### config.mk
export PLATFORM = ihp-sg13g2
export DESIGN_NAME = adder4_seq_ctrl
export DESIGN_NICKNAME = d
export VERILOG_FILES = /design/src/rtl/adder4_seq_ctrl.sv
export SDC_FILE = /design/constraint.sdc
export NUM_CORES = 1
export LEC_CHECK = 0
export BUFFER_PORTS_ARGS = -buffer_cell sg13g2_buf_2
export CORE_ASPECT_RATIO = 1.4
export CORE_MARGIN = 20
export CORE_UTILIZATION = 56
export CTS_CLUSTER_SIZE = 7
export DETAILED_ROUTE_END_ITERATION = 10
export PLACE_DENSITY = 0.81
export SYNTH_ARGS = -nofsm -noshare
export SYNTH_HDL_FRONTEND = slang
export SYNTH_HIERARCHICAL = 1
export SYNTH_SLANG_ARGS = --single-unit
### constraint.sdc
create_clock -name clk -period 2.4 [get_ports clk]
set_input_delay 0.6 -clock clk [delete_from_list [all_inputs] [get_ports clk]]
set_output_delay 0.6 -clock clk [all_outputs]
set_load 0.1 [all_outputs]
### src/rtl/adder4_seq_ctrl.sv
// adder4_seq_ctrl: WIDTH-bit add (optionally subtract) computed one nibble per
// cycle, LSB nibble first, on a single shared 4-bit ripple adder (adder4).
// Operands and results use valid/ready handshakes; carry is chained through
// a register between nibbles.
// Optional feature macro: ADD4_SEQ_SUB_EN adds the in_sub port (A - B).

module adder4 (
    input  logic [3:0] a,
    input  logic [3:0] b,
    input  logic       cin,
    output logic [3:0] sum,
    output logic       cout
);
    // 4-bit ripple carry chain
    always_comb begin
        logic c;
        c   = cin;
        sum = 4'b0;
        for (int i = 0; i < 4; i++) begin
            sum[i] = a[i] ^ b[i] ^ c;
            c      = (a[i] & b[i]) | (a[i] & c) | (b[i] & c);
        end
        cout = c;
    end
endmodule

module adder4_seq_ctrl #(
    parameter int unsigned WIDTH = 16
) (
    input  logic             clk,
    input  logic             rst,
    input  logic             in_valid,
    output logic             in_ready,
    input  logic [WIDTH-1:0] in_a,
    input  logic [WIDTH-1:0] in_b,
    input  logic             in_cin,
`ifdef ADD4_SEQ_SUB_EN
    input  logic             in_sub,
`endif
    output logic             out_valid,
    input  logic             out_ready,
    output logic [WIDTH-1:0] out_sum,
    output logic             out_cout,
    output logic             out_ovf
);
    localparam int unsigned NIB   = WIDTH / 4;
    localparam int unsigned IDX_W = (NIB > 1) ? $clog2(NIB) : 1;

    typedef enum logic [1:0] {IDLE, RUN, DONE} state_e;

    state_e             state_q, state_d;
    logic [IDX_W-1:0]   idx_q, idx_d;
    logic [WIDTH-1:0]   a_q, a_d;
    logic [WIDTH-1:0]   b_q, b_d;
    logic [WIDTH-1:0]   sum_q, sum_d;
    logic               carry_q, carry_d;
    logic               ovf_q, ovf_d;
    logic               in_ready_q, in_ready_d;
    logic               out_valid_q, out_valid_d;
`ifdef ADD4_SEQ_SUB_EN
    logic               sub_q, sub_d;
`endif

    logic [WIDTH-1:0]   b_eff;
    logic [3:0]         a_nib, b_nib, add_sum;
    logic               add_cout;
    logic               last_nib;

    // Effective B operand: inverted for subtraction when enabled
`ifdef ADD4_SEQ_SUB_EN
    assign b_eff = sub_q ? ~b_q : b_q;
`else
    assign b_eff = b_q;
`endif

    assign a_nib    = 4'(a_q >> {idx_q, 2'b00});
    assign b_nib    = 4'(b_eff >> {idx_q, 2'b00});
    assign last_nib = (idx_q == IDX_W'(NIB - 1));

    adder4 u_adder4 (
        .a    (a_nib),
        .b    (b_nib),
        .cin  (carry_q),
        .sum  (add_sum),
        .cout (add_cout)
    );

    // Next-state and registered-output computation
    always_comb begin
        state_d     = state_q;
        idx_d       = idx_q;
        a_d         = a_q;
        b_d         = b_q;
        sum_d       = sum_q;
        carry_d     = carry_q;
        ovf_d       = ovf_q;
        in_ready_d  = in_ready_q;
        out_valid_d = out_valid_q;
`ifdef ADD4_SEQ_SUB_EN
        sub_d       = sub_q;
`endif
        case (state_q)
            IDLE: begin
                if (in_valid) begin
                    a_d        = in_a;
                    b_d        = in_b;
                    idx_d      = '0;
                    state_d    = RUN;
                    in_ready_d = 1'b0;
`ifdef ADD4_SEQ_SUB_EN
                    sub_d      = in_sub;
                    carry_d    = in_sub ? 1'b1 : in_cin;
`else
                    carry_d    = in_cin;
`endif
                end
            end
            RUN: begin
                for (int unsigned i = 0; i < NIB; i++) begin
                    if (idx_q == IDX_W'(i)) begin
                        sum_d[4*i +: 4] = add_sum;
                    end
                end
                carry_d = add_cout;
                if (last_nib) begin
                    state_d     = DONE;
                    out_valid_d = 1'b1;
                    ovf_d       = (a_q[WIDTH-1] == b_eff[WIDTH-1]) &&
                                  (add_sum[3] != a_q[WIDTH-1]);
                end else begin
                    idx_d = idx_q + IDX_W'(1);
                end
            end
            DONE: begin
                if (out_ready) begin
                    state_d     = IDLE;
                    out_valid_d = 1'b0;
                    in_ready_d  = 1'b1;
                end
            end
            default: begin
                state_d     = IDLE;
                in_ready_d  = 1'b1;
                out_valid_d = 1'b0;
            end
        endcase
    end

    // State and datapath registers with synchronous reset
    always_ff @(posedge clk) begin
        if (rst) begin
            state_q     <= IDLE;
            idx_q       <= '0;
            a_q         <= '0;
            b_q         <= '0;
            sum_q       <= '0;
            carry_q     <= 1'b0;
            ovf_q       <= 1'b0;
            in_ready_q  <= 1'b1;
            out_valid_q <= 1'b0;
`ifdef ADD4_SEQ_SUB_EN
            sub_q       <= 1'b0;
`endif
        end else begin
            state_q     <= state_d;
            idx_q       <= idx_d;
            a_q         <= a_d;
            b_q         <= b_d;
            sum_q       <= sum_d;
            carry_q     <= carry_d;
            ovf_q       <= ovf_d;
            in_ready_q  <= in_ready_d;
            out_valid_q <= out_valid_d;
`ifdef ADD4_SEQ_SUB_EN
            sub_q       <= sub_d;
`endif
        end
    end

    assign in_ready  = in_ready_q;
    assign out_valid = out_valid_q;
    assign out_sum   = sum_q;
    assign out_cout  = carry_q;
    assign out_ovf   = ovf_q;

endmodule

==> results of run 1 <==
layout make-up:
class	instances	area (µm²)	area share [%]
repair buffers	92	769	11.9
multi-input cells	209	2400	37.0
tie cells	56	406	6.27
flip-flops and latches	56	2740	42.3
clock buffers	9	131	2.02
inverters	6	32.7	0.504
flip-flops by register name, summed over array words and instances, names as in the netlist:
| register | cells |
|---|---|
| a_q | 16 |
| b_eff | 16 |
| idx_q | 2 |
| in_ready | 1 |
| out_cout | 1 |
| out_ovf | 1 |
| out_sum | 16 |
| out_valid | 1 |
| state_q | 2 |
layout by cell type (no fill, tap or decap):
cell type,synthesis,final
a21o_1,2,2
buf_4,3,9
nand3b_1,34,34
a22oi_1,3,3
nand2_1,7,7
tiehi,1,56
xnor2_1,8,8
nor2b_1,14,14
a21oi_2,1,1
buf_2,7,56
nor2b_2,2,2
buf_1,18,36
or2_1,2,2
mux2_1,8,8
o21ai_1,48,48
nand3_1,8,8
dfrbpq_1,56,56
and3_1,1,1
a21oi_1,46,46
inv_1,6,6
nand2b_1,5,5
nor3_2,1,1
a221oi_1,3,3
nor2_1,5,5
nor3_1,1,1
and2_1,2,2
mux4_1,8,8
layer usage:
layer	up-vias	GRT usage, %	share of wire (%)
Metal4	0	0.0503	4.4
Metal1	1333	-	-
Metal2	1058	22.1	59
Metal3	71	9.44	36
Metal5	-	0	0
cell families (layout without fill, tap and decap cells):
logic type                after synthesis  after routing  share of synthesized area [%]
xor gates and xnor gates                8              8                           2.13
buffers and inverters                  35            107                           5.40
other                                   1             56                          0.133
AOI/OAI and AO/OA                     103            103                           17.8
muxes                                  16             16                           8.27
DFF                                    56             56                           50.4
and+or+nand+nor                        82             82                           15.9
worst max-delay path: cells and delay by family (launching register included):
kind                   cells  cell delay [ps]
AND/OR/NAND/NOR            2              230
buffers and inverters      1              210
AO/OA/AOI/OAI              4              490
flip-flops                 1              250
XOR/XNOR                   1              160
multiplexers               1              340
synth_stat cells:
| master | count | area [µm²] |
|---|---|---|
| a221oi_1 | 3 | 43.5 |
| nor2_1 | 5 | 36.3 |
| mux2_1 | 8 | 145 |
| nand2_1 | 7 | 50.8 |
| or2_1 | 2 | 18.1 |
| a21o_1 | 2 | 25.4 |
| buf_4 | 3 | 43.5 |
| o21ai_1 | 48 | 435 |
| buf_2 | 7 | 63.5 |
| inv_1 | 6 | 32.7 |
| a21oi_1 | 46 | 417 |
| tiehi | 1 | 7.26 |
| a22oi_1 | 3 | 32.5 |
| nand3b_1 | 34 | 432 |
| and3_1 | 1 | 12.7 |
| nor3_1 | 1 | 9.07 |
| buf_8 | 1 | 23.6 |
| nand2b_1 | 5 | 45.4 |
| a21oi_2 | 1 | 14.5 |
| and2_1 | 2 | 18.1 |
| nand3_1 | 8 | 72.6 |
| nor2b_1 | 14 | 127 |
| mux4_1 | 8 | 305 |
| buf_1 | 18 | 131 |
| nor3_2 | 1 | 16.3 |
| xnor2_1 | 8 | 116 |
| dfrbpq_1 | 56 | 2740 |
| nor2b_2 | 2 | 25.4 |
path summary, 6_finish.rpt:
| check | from | end | slack, ps | depth (start not counted) |
|---|---|---|---|---|
| setup / recovery | idx_q[0] | out_ovf | 580 | 9 |
| hold / removal | out_valid | out_valid | 310 | 2 |
| setup reg to reg | idx_q[0] | out_ovf | 580 | 9 |
| hold reg to reg | out_valid | out_valid | 310 | 2 |
metrics by stage:
stage / worst slack [ps] / power [mW] / util, % / instance area (µm²)
CTS: 598 / 1.90 / 68.8 / 6480
floorplan: 715 / 1.52 / - / 5840
finish: 580 / 1.89 / 68.8 / 6480
global route: 445 / 1.96 / 68.8 / 6480
detailed placement: 607 / 1.58 / 67.4 / 6350
global placement: 695 / 1.57 / 67.4 / 6350
power breakdown:
part / switching, mW / internal (mW) / total [mW]
registers: 0.0196 / 1.31 / 1.33
logic: 0.137 / 0.100 / 0.237
clock network: 0.183 / 0.138 / 0.322
total: 0.340 / 1.55 / 1.89
==> metrics.md, run 1 <==
| Metric | Value |
|---|---|
| Total wire length | 10.0 mm |
| Metal3 WL | 3.63 mm |
| Cell mode on critical path | a22oi_1 |
| # DRC | 0 |
| Worst setup SP type | register |
| Root Buffer | buf_4 |
| Initial antenna violation count | 0 |
| Arrival @ worst endpoint | 1920 ps |
| First-pass GRT wire length | 15.9 mm |
| Critical-path cell list | buf_1 > mux4_1 > a22oi_1 > a21o_1 > a22oi_1 > xnor2_1 > nand3b_1 > and3_1 > a221oi_1 |
| Crit-path max FO | 6 |
| Metal4 routed WL | 438 µm |
| Slew headroom | 89.5% |
| WL/cell | 23.4 µm |
| Overflow left after global routing | 0 |
| GRT Util Overall | 7.43% |
| Wl on Metal2 | 5.95 mm |
| CP max stage delay | 340 ps |
| Initial Util | 57.8% |
| Netlist cell types | 28 |
| Final cycle utilization of the critical path | 75.8% |
| Die area | 19,300 µm² |
| CTS tree | done |
| Routability cong. | 0.515 |
| Worst hold path class | register to register |
| Final setup fails | 0 |
| H-tree levels | 3 |
| Critical path class | register to register |
| Nets | 467 |
| Ant. Diodes | 0 |
| Max Slew Vio Count | 0 |
| Core ar. | 9420 µm² |
| Via Count | 2,462 |
| Detailed Routing Iterations Pass 1 | 4 |
| WP data required | 2500 ps |
| Gate Count Post-Synth | 301 |
| Maximum capacitance violations | 0 |
| LEAKAGE | 207 nW |
| Die Ht | 157 µm |
| Layout Cells excl Fill | 428 |
| Post-route ant nets | 0 |
| Std cell rows | 30 |
| Power Density | 291 nW/µm² |
| Fmax | 550 MHz |
| Clock skew | 6.26 ps |
| CTS sink count | 56 |
| CP max-delay cell | mux4_1 |
| Syn_area_per_cell | 18.1 µm² |
| Maximum number of pins on one net before global-route repair | 9 |
| Yosys warns | 4 |
| WHS | 310 ps |
| HPWL after detailed placement | 8.24 mm |
| Tapcell count | 0 |
| Vias/cell | 5.75 |
| Post-Syn Area | 5440 µm² |
| CTS clk-pin slew, worst paths | 50 ps |
| I/O pins | 57 |
| Max clock buf depth | 2 |
| RSZ-0062 raised after global routing | false |
| Worst-margin pin slew | 262 ps |
| Final Hold Fails | 0 |
| Drt initial violations | 150 |
| Maximum vdd drop | 0.00385 V |
| Post-CTS Setup Bufs | 0 |
| # port buffers | 56 |
| PostCTS Resize Cnt | 0 |
| Vias in the first global route | 2,439 |
| Area Overhead vs Synth | 19.1% |
| CTS Hold Bufs | 0 |
| Fillers | 490 |
| Placed insts | 419 |
| Share of layout cells above drive strength 1 | 16.1% |
| Total Negative Setup Slacks | 0 ps |
| Min cycle time layout | 1820 ps |
| CP endpoint kind | register |
| Post-synthesis sequential area ratio | 50.4% |
| Outcome | complete, no violations |
| Pins over their fanout limit | 0 |
| FF+latch count, synth | 56 |
| CTS Buf Count | 9 |
| Die width | 123 µm |
| Worst-skew pair later-pin latency | 240 ps |
(Power assumes the default switching activity.)
==> inputs of run 2 (changes only) <==
- ABC_AREA: not set -> 1
- PLACE_DENSITY: 0.81 -> 0.82
- clock period: 2.4 -> 1.68 ns (I/O delays scaled with it)
==> run 2 against run 1 <==
- via count is 0.16% higher
- synthesized cell count increased by 7.6%
- sequential share of layout area is 1.8 points higher
- area after synthesis down 6.6%
- clock skew down 2.4 ps
- non-clock buffer count down 6
- critical path depth is 6 higher
- combinational power increased by 62%
- die area decreased by 4.7%
- worst hold slack worse by 20 ps
- worst setup slack lost 470 ps
- register-to-register slack worse by 470 ps
- critical endpoint unchanged
- highest routed layer is now Metal5
==> metrics.md, run 2 <==
| Metric | Value |
|---|---|
| Outcome | complete, no violations |
| Overflow left after global routing | 0 |
| Most frequent cells after synthesis | 56 x dfrbpq_1, 44 x inv_1, 37 x a21oi_1, 37 x nor2_1, 37 x o21ai_1 |
| Pins over their fanout limit | 0 |
| Top cell type's share of synthesized area | 54.0% |
| Worst hold path class | register to register |
| Final setup fails | 0 |
| Clock skew | 3.90 ps |
| Die area | 18,400 µm² |
| Main synth FF type | dfrbpq_1 |
| Critical path class | register to register |
| Synth top area cells | dfrbpq_1 54%, a21oi_1 6.6%, o21ai_1 6.6% |
| Nets | 501 |
| Vias/cell | 5.34 |
| Post-synthesis sequential area ratio | 54.0% |
| CP max stage delay | 230 ps |
| Vias in the first global route | 2,359 |
| Most frequent cells in the layout | 56 x tiehi, 56 x buf_2, 54 x dfrbpq_1 |
| Syn_area_per_cell | 15.7 µm² |
| I/O pins | 57 |
| Yosys warns | 4 |
| Die width | 121 µm |
| Initial Util | 57.9% |
| Worst setup SP type | register |
| Share of layout cells above drive strength 1 | 23.4% |
| CP bufs+invs | 3 |
| Slew headroom | 90.1% |
| Worst-skew pair later-pin latency | 230 ps |
| Final Hold Fails | 0 |
| Crit-path max FO | 6 |
| Leading area contributor after synthesis | dfrbpq_1 |
| Maximum vdd drop | 0.00780 V |
| Std cell rows | 29 |
| CP endpoint kind | register |
| # port buffers | 56 |
| H-tree levels | 3 |
| First-pass GRT wire length | 15.0 mm |
| GRT Util Overall | 7.35% |
| Wl on Metal2 | 5.51 mm |
| Root Buffer | buf_4 |
| WHS | 290 ps |
| Routability cong. | 0.507 |
| Area Overhead vs Synth | 22.5% |
| Detailed Routing Iterations Pass 1 | 4 |
| CTS tree | done |
| WP data required | 1790 ps |
| Critical-path cell list | nor2_2 > buf_1 > buf_1 > a22oi_1 > nand2_1 > inv_1 > nand2_1 > nand3_1 > nand2_2 > nand3_1 > nand2_2 > nand3_1 > o21ai_1 > nor2_1 > nor2_1 |
| Power Density | 448 nW/µm² |
| Post-Syn Area | 5080 µm² |
| Min cycle time layout | 1570 ps |
| Max Slew Vio Count | 0 |
| Gate Count Post-Synth | 324 |
| Worst-margin pin slew | 248 ps |
| CTS Hold Bufs | 0 |
| Die Ht | 153 µm |
| Tapcell count | 0 |
| CP max-delay cell | dfrbpq_2 |
| Setup slack after layout | 112 ps |
| Arrival @ worst endpoint | 1680 ps |
| Total power | 2.79 mW |
| Total wire length | 9.65 mm |
| Total Negative Setup Slacks | 0 ps |
| # DRC | 0 |
| Drt initial violations | 133 |
| Maximum capacitance violations | 0 |
| Final core occ | 70.9% |
| Maximum number of pins on one net before global-route repair | 9 |
| Via Count | 2,466 |
| Core ar. | 8790 µm² |
| Cell mode on critical path | nand3_1 |
| HPWL after detailed placement | 7.76 mm |
| Metal4 routed WL | 623 µm |
| WL/cell | 20.9 µm |
| CTS Buf Count | 9 |
| Ant. Diodes | 0 |
| Netlist cell types | 22 |
| Most frequent cell after synthesis | dfrbpq_1 |
| Post-route ant nets | 0 |
| FF+latch count, synth | 56 |
| Max clock buf depth | 2 |
| Dpl ws | 14.1 ps |
| Initial antenna violation count | 0 |
| CTS sink count | 56 |
| LEAKAGE | 194 nW |
| Fmax | 638 MHz |
| Final cycle utilization of the critical path | 93.3% |
| Top Family by Delay on Critical Path | simple AND/OR/NAND/NOR gates |
| Metal3 WL | 3.52 mm |
| CTS clk-pin slew, worst paths | 50 ps |
==> run 2: final timing paths <==
| kind | start | to | slack [ps] | cells past startpoint |
|---|---|---|---|---|
| setup reg to reg | idx_q[0] | out_ovf | 110 | 15 |
| hold reg to reg | out_valid | out_valid | 290 | 2 |
| setup / recovery | idx_q[0] | out_ovf | 110 | 15 |
| hold / removal | out_valid | out_valid | 290 | 2 |
==> run 2: through the flow <==
| step | area [µm²] | cells |
|---|---|---|
| 3_5_place_dp | 6030 | 445 |
| 5_1_grt | 6230 | 462 |
| 4_1_cts | 6160 | 454 |
| 2_1_floorplan | 5480 | 379 |
| 3_3_place_gp | 6030 | 445 |
| 6_report | 6230 | 462 |
==> run 2: layer usage <==
layer	track usage, %	share of wire [%]	vias to the layer above
Metal5	0	0.021	-
Metal4	0	6.5	2
Metal3	9.70	36	82
Metal2	20.9	57	1057
Metal1	-	-	1325
==> run 2: worst register-to-register path: stages, from the launching register on <==
cell      delay, ps
dfrbpq_2        230
nor2_2          120
buf_1           100
buf_1           110
a22oi_1          90
nand2_1          70
inv_1            40
nand2_1          50
nand3_1         110
nand2_2          70
nand3_1         100
nand2_2          90
nand3_1         100
o21ai_1          60
nor2_1           50
nor2_1           50
==> run 2: final cells by class <==
class / count / area [µm²]
Clock buffer: 9 / 131
Inverter: 51 / 299
Timing Repair Buffer: 86 / 726
Fill cell: 415 / 2560
Tie cell: 56 / 406
Multi-Input combinational cell: 204 / 1920
Sequential cell: 56 / 2750
==> run 2: cells by family (layout without fill, tap and decap cells) <==
group,after synthesis,after routing,synth area share [%]
other cells,1,56,0.143
flops,56,56,54.0
xor+xnor,2,2,0.571
simple gates,112,112,20.5
buf+inv,63,146,8.25
compound gates,90,90,16.6
==> run 2: report_power, final <==
part | switching, mW | internal, mW
sequential | 0.0381 | 1.90
clock | 0.265 | 0.198
combinational | 0.264 | 0.120
==> run 2: what timing repair did <==
item	CTS	global route
endpoints found under the setup margin	1	10
resized for setup	1	3
setup buffers	0	8
pin swaps	0	5
==> inputs of run 3 (changes only) <==
- BUFFER_PORTS_ARGS: -buffer_cell sg13g2_buf_2 -> -buffer_cell sg13g2_buf_1
==> run 3 against run 2 <==
- clock power hardly changed
- total power is 0.57% lower
- critical endpoint unchanged
- design area is 1.7% lower
- via count up 0.16%
- clock skew is 0.81 ps higher
- first-iteration DRC count grew 22%
- utilization down 1.2 points
- register-to-register slack better by 20 ps
- highest routed layer unchanged
==> metrics.md, run 3 (synthesis results as in run 2) <==
| Metric | Value |
|---|---|
| Outcome | complete, no violations |
| Seq pwr share | 70.0% |
| CTS tree | done |
| WL/cell | 20.5 µm |
| CP endpoint kind | register |
| # DRC | 0 |
| # port buffers | 56 |
| Vias in the first global route | 2,284 |
| Maximum vdd drop | 0.00468 V |
| CTS Buf Count | 9 |
| Total wire length | 9.46 mm |
| Most common cell after layout, fill and taps aside | buf_1 |
| Die width | 121 µm |
| Slew headroom | 83.2% |
| Min cycle time layout | 1550 ps |
| Critical path class | register to register |
| Final Hold Fails | 0 |
| CP Launch Point | idx_q[0] |
| Final cycle utilization of the critical path | 92.1% |
| CTS clk-pin slew, worst paths | 50 ps |
| Critical-path cell list | inv_4 > nor2_2 > a22oi_1 > nand2_1 > nand2_2 > nand2_2 > nand3_1 > nand2_1 > nand3_1 > nand2_2 > nand3_1 > nand2_2 > nand3_1 > o21ai_1 > nor2_1 > nor2_1 |
| Post-route ant nets | 0 |
| Maximum number of pins on one net before global-route repair | 9 |
| Std cell rows | 29 |
| Worst-margin pin slew | 422 ps |
| LEAKAGE | 191 nW |
| Arrival @ worst endpoint | 1660 ps |
| Worst setup SP type | register |
| Area Overhead vs Synth | 20.4% |
| Fillers | 442 |
| Nets | 500 |
| Initial Util | 57.9% |
| Total Negative Setup Slacks | 0 ps |
| Max clock buf depth | 2 |
| Clock power frac | 16.8% |
| Critical R2R Launch | idx_q[0] |
| Layout Cells excl Fill | 461 |
| Die Ht | 153 µm |
| CP max stage delay | 240 ps |
| Root Buffer | buf_4 |
| Drt initial violations | 162 |
| Share of layout cells above drive strength 1 | 11.5% |
| Clock skew | 4.71 ps |
| Net Switching | 0.566 mW |
| Ant. Diodes | 0 |
| Initial antenna violation count | 0 |
| Routability cong. | 0.506 |
| Net Sw Frac | 20.4% |
| Combinational power share | 13.3% |
| Die area | 18,400 µm² |
| HPWL after detailed placement | 7.73 mm |
| WP data required | 1790 ps |
| Pins over their fanout limit | 0 |
| Most frequent cells in the layout | 84 x buf_1, 56 x tiehi, 54 x dfrbpq_1 |
| Via Count | 2,470 |
| Tapcell count | 0 |
| Total power | 2.77 mW |
| Worst-skew pair later-pin latency | 230 ps |
| Final core occ | 69.6% |
| I/O pins | 57 |
| Max Slew Vio Count | 0 |
| Placed insts | 448 |
| CTS Hold Bufs | 0 |
| CP max-delay cell | dfrbpq_2 |
| Int Power | 2.21 mW |
| Fmax | 647 MHz |
| Crit-path max FO | 6 |
| Maximum capacitance violations | 0 |
| Core ar. | 8790 µm² |
| First-pass GRT wire length | 14.4 mm |
| Power Density | 453 nW/µm² |
| Worst hold path class | register to register |
| Final setup fails | 0 |
| Overflow left after global routing | 0 |
| Worst Hold Launch | b_eff[1] |
| GRT Util Overall | 7.02% |
| CTS sink count | 56 |
| Vias/cell | 5.36 |
| H-tree levels | 3 |
| Detailed Routing Iterations Pass 1 | 4 |
## run 3: cell count changes in the layout (fill, tap and decap cells not counted), sizes merged
cell / change
buf: -1
## run 3: layout make-up
cell class / instances / area (µm²) / area share, %
inverter: 51 / 299 / 4.89
timing repair buffer: 85 / 619 / 10.1
clock buffer: 9 / 131 / 2.13
multi-input combinational: 204 / 1920 / 31.3
sequential: 56 / 2750 / 44.9
tie: 56 / 406 / 6.64
## run 3: worst paths after layout
kind | endpoint | slack [ps] | depth (start not counted)
max | out_ovf | 130 | 16
min | b_eff[1] | 290 | 2
max reg2reg | out_ovf | 130 | 16
min reg2reg | b_eff[1] | 290 | 2
## run 3: critical path, delay by kind of cell, from the launching register on
| kind | cells | cell delay (ps) |
|---|---|---|
| buffers and inverters | 1 | 40 |
| flip-flops | 1 | 240 |
| AND/OR/NAND/NOR | 13 | 1000 |
| AO/OA/AOI/OAI | 2 | 150 |
## run 3: power by group through the flow
stage / combinational [mW] / clock (mW) / sequential, mW
final: 0.368 / 0.464 / 1.94
after global routing: 0.406 / 0.513 / 1.94
after CTS: 0.362 / 0.475 / 1.94
after detailed placement: 0.361 / 0 / 1.96
after global placement: 0.349 / 0 / 1.96
after floorplan: 0.209 / 0 / 2.02
## run 3: timing repair
action,4_1_cts,5_1_grt
setup buffers,0,4
setup endpoints to repair,0,14
endpoints found under the hold margin,0,0
gates resized for setup,0,4
## run 3: through the flow
stage	cell area [µm²]	hold slack [ps]	setup slack [ps]
after global placement	5950	274	128
after detailed placement	5950	281	40.9
after floorplan	5480	265	183
after global routing	6120	308	-31.4
final	6120	294	133
after CTS	6080	295	21.8
## run 3: per-layer routing
| metal | track usage [%] | vias to the layer above | wire length [µm] |
|---|---|---|---|
| Metal5 | 0 | - | 18 |
| Metal3 | 9.40 | 83 | 3610 |
| Metal2 | 19.8 | 1061 | 5230 |
| Metal4 | 0 | 3 | 598 |
| Metal1 | - | 1323 | - |
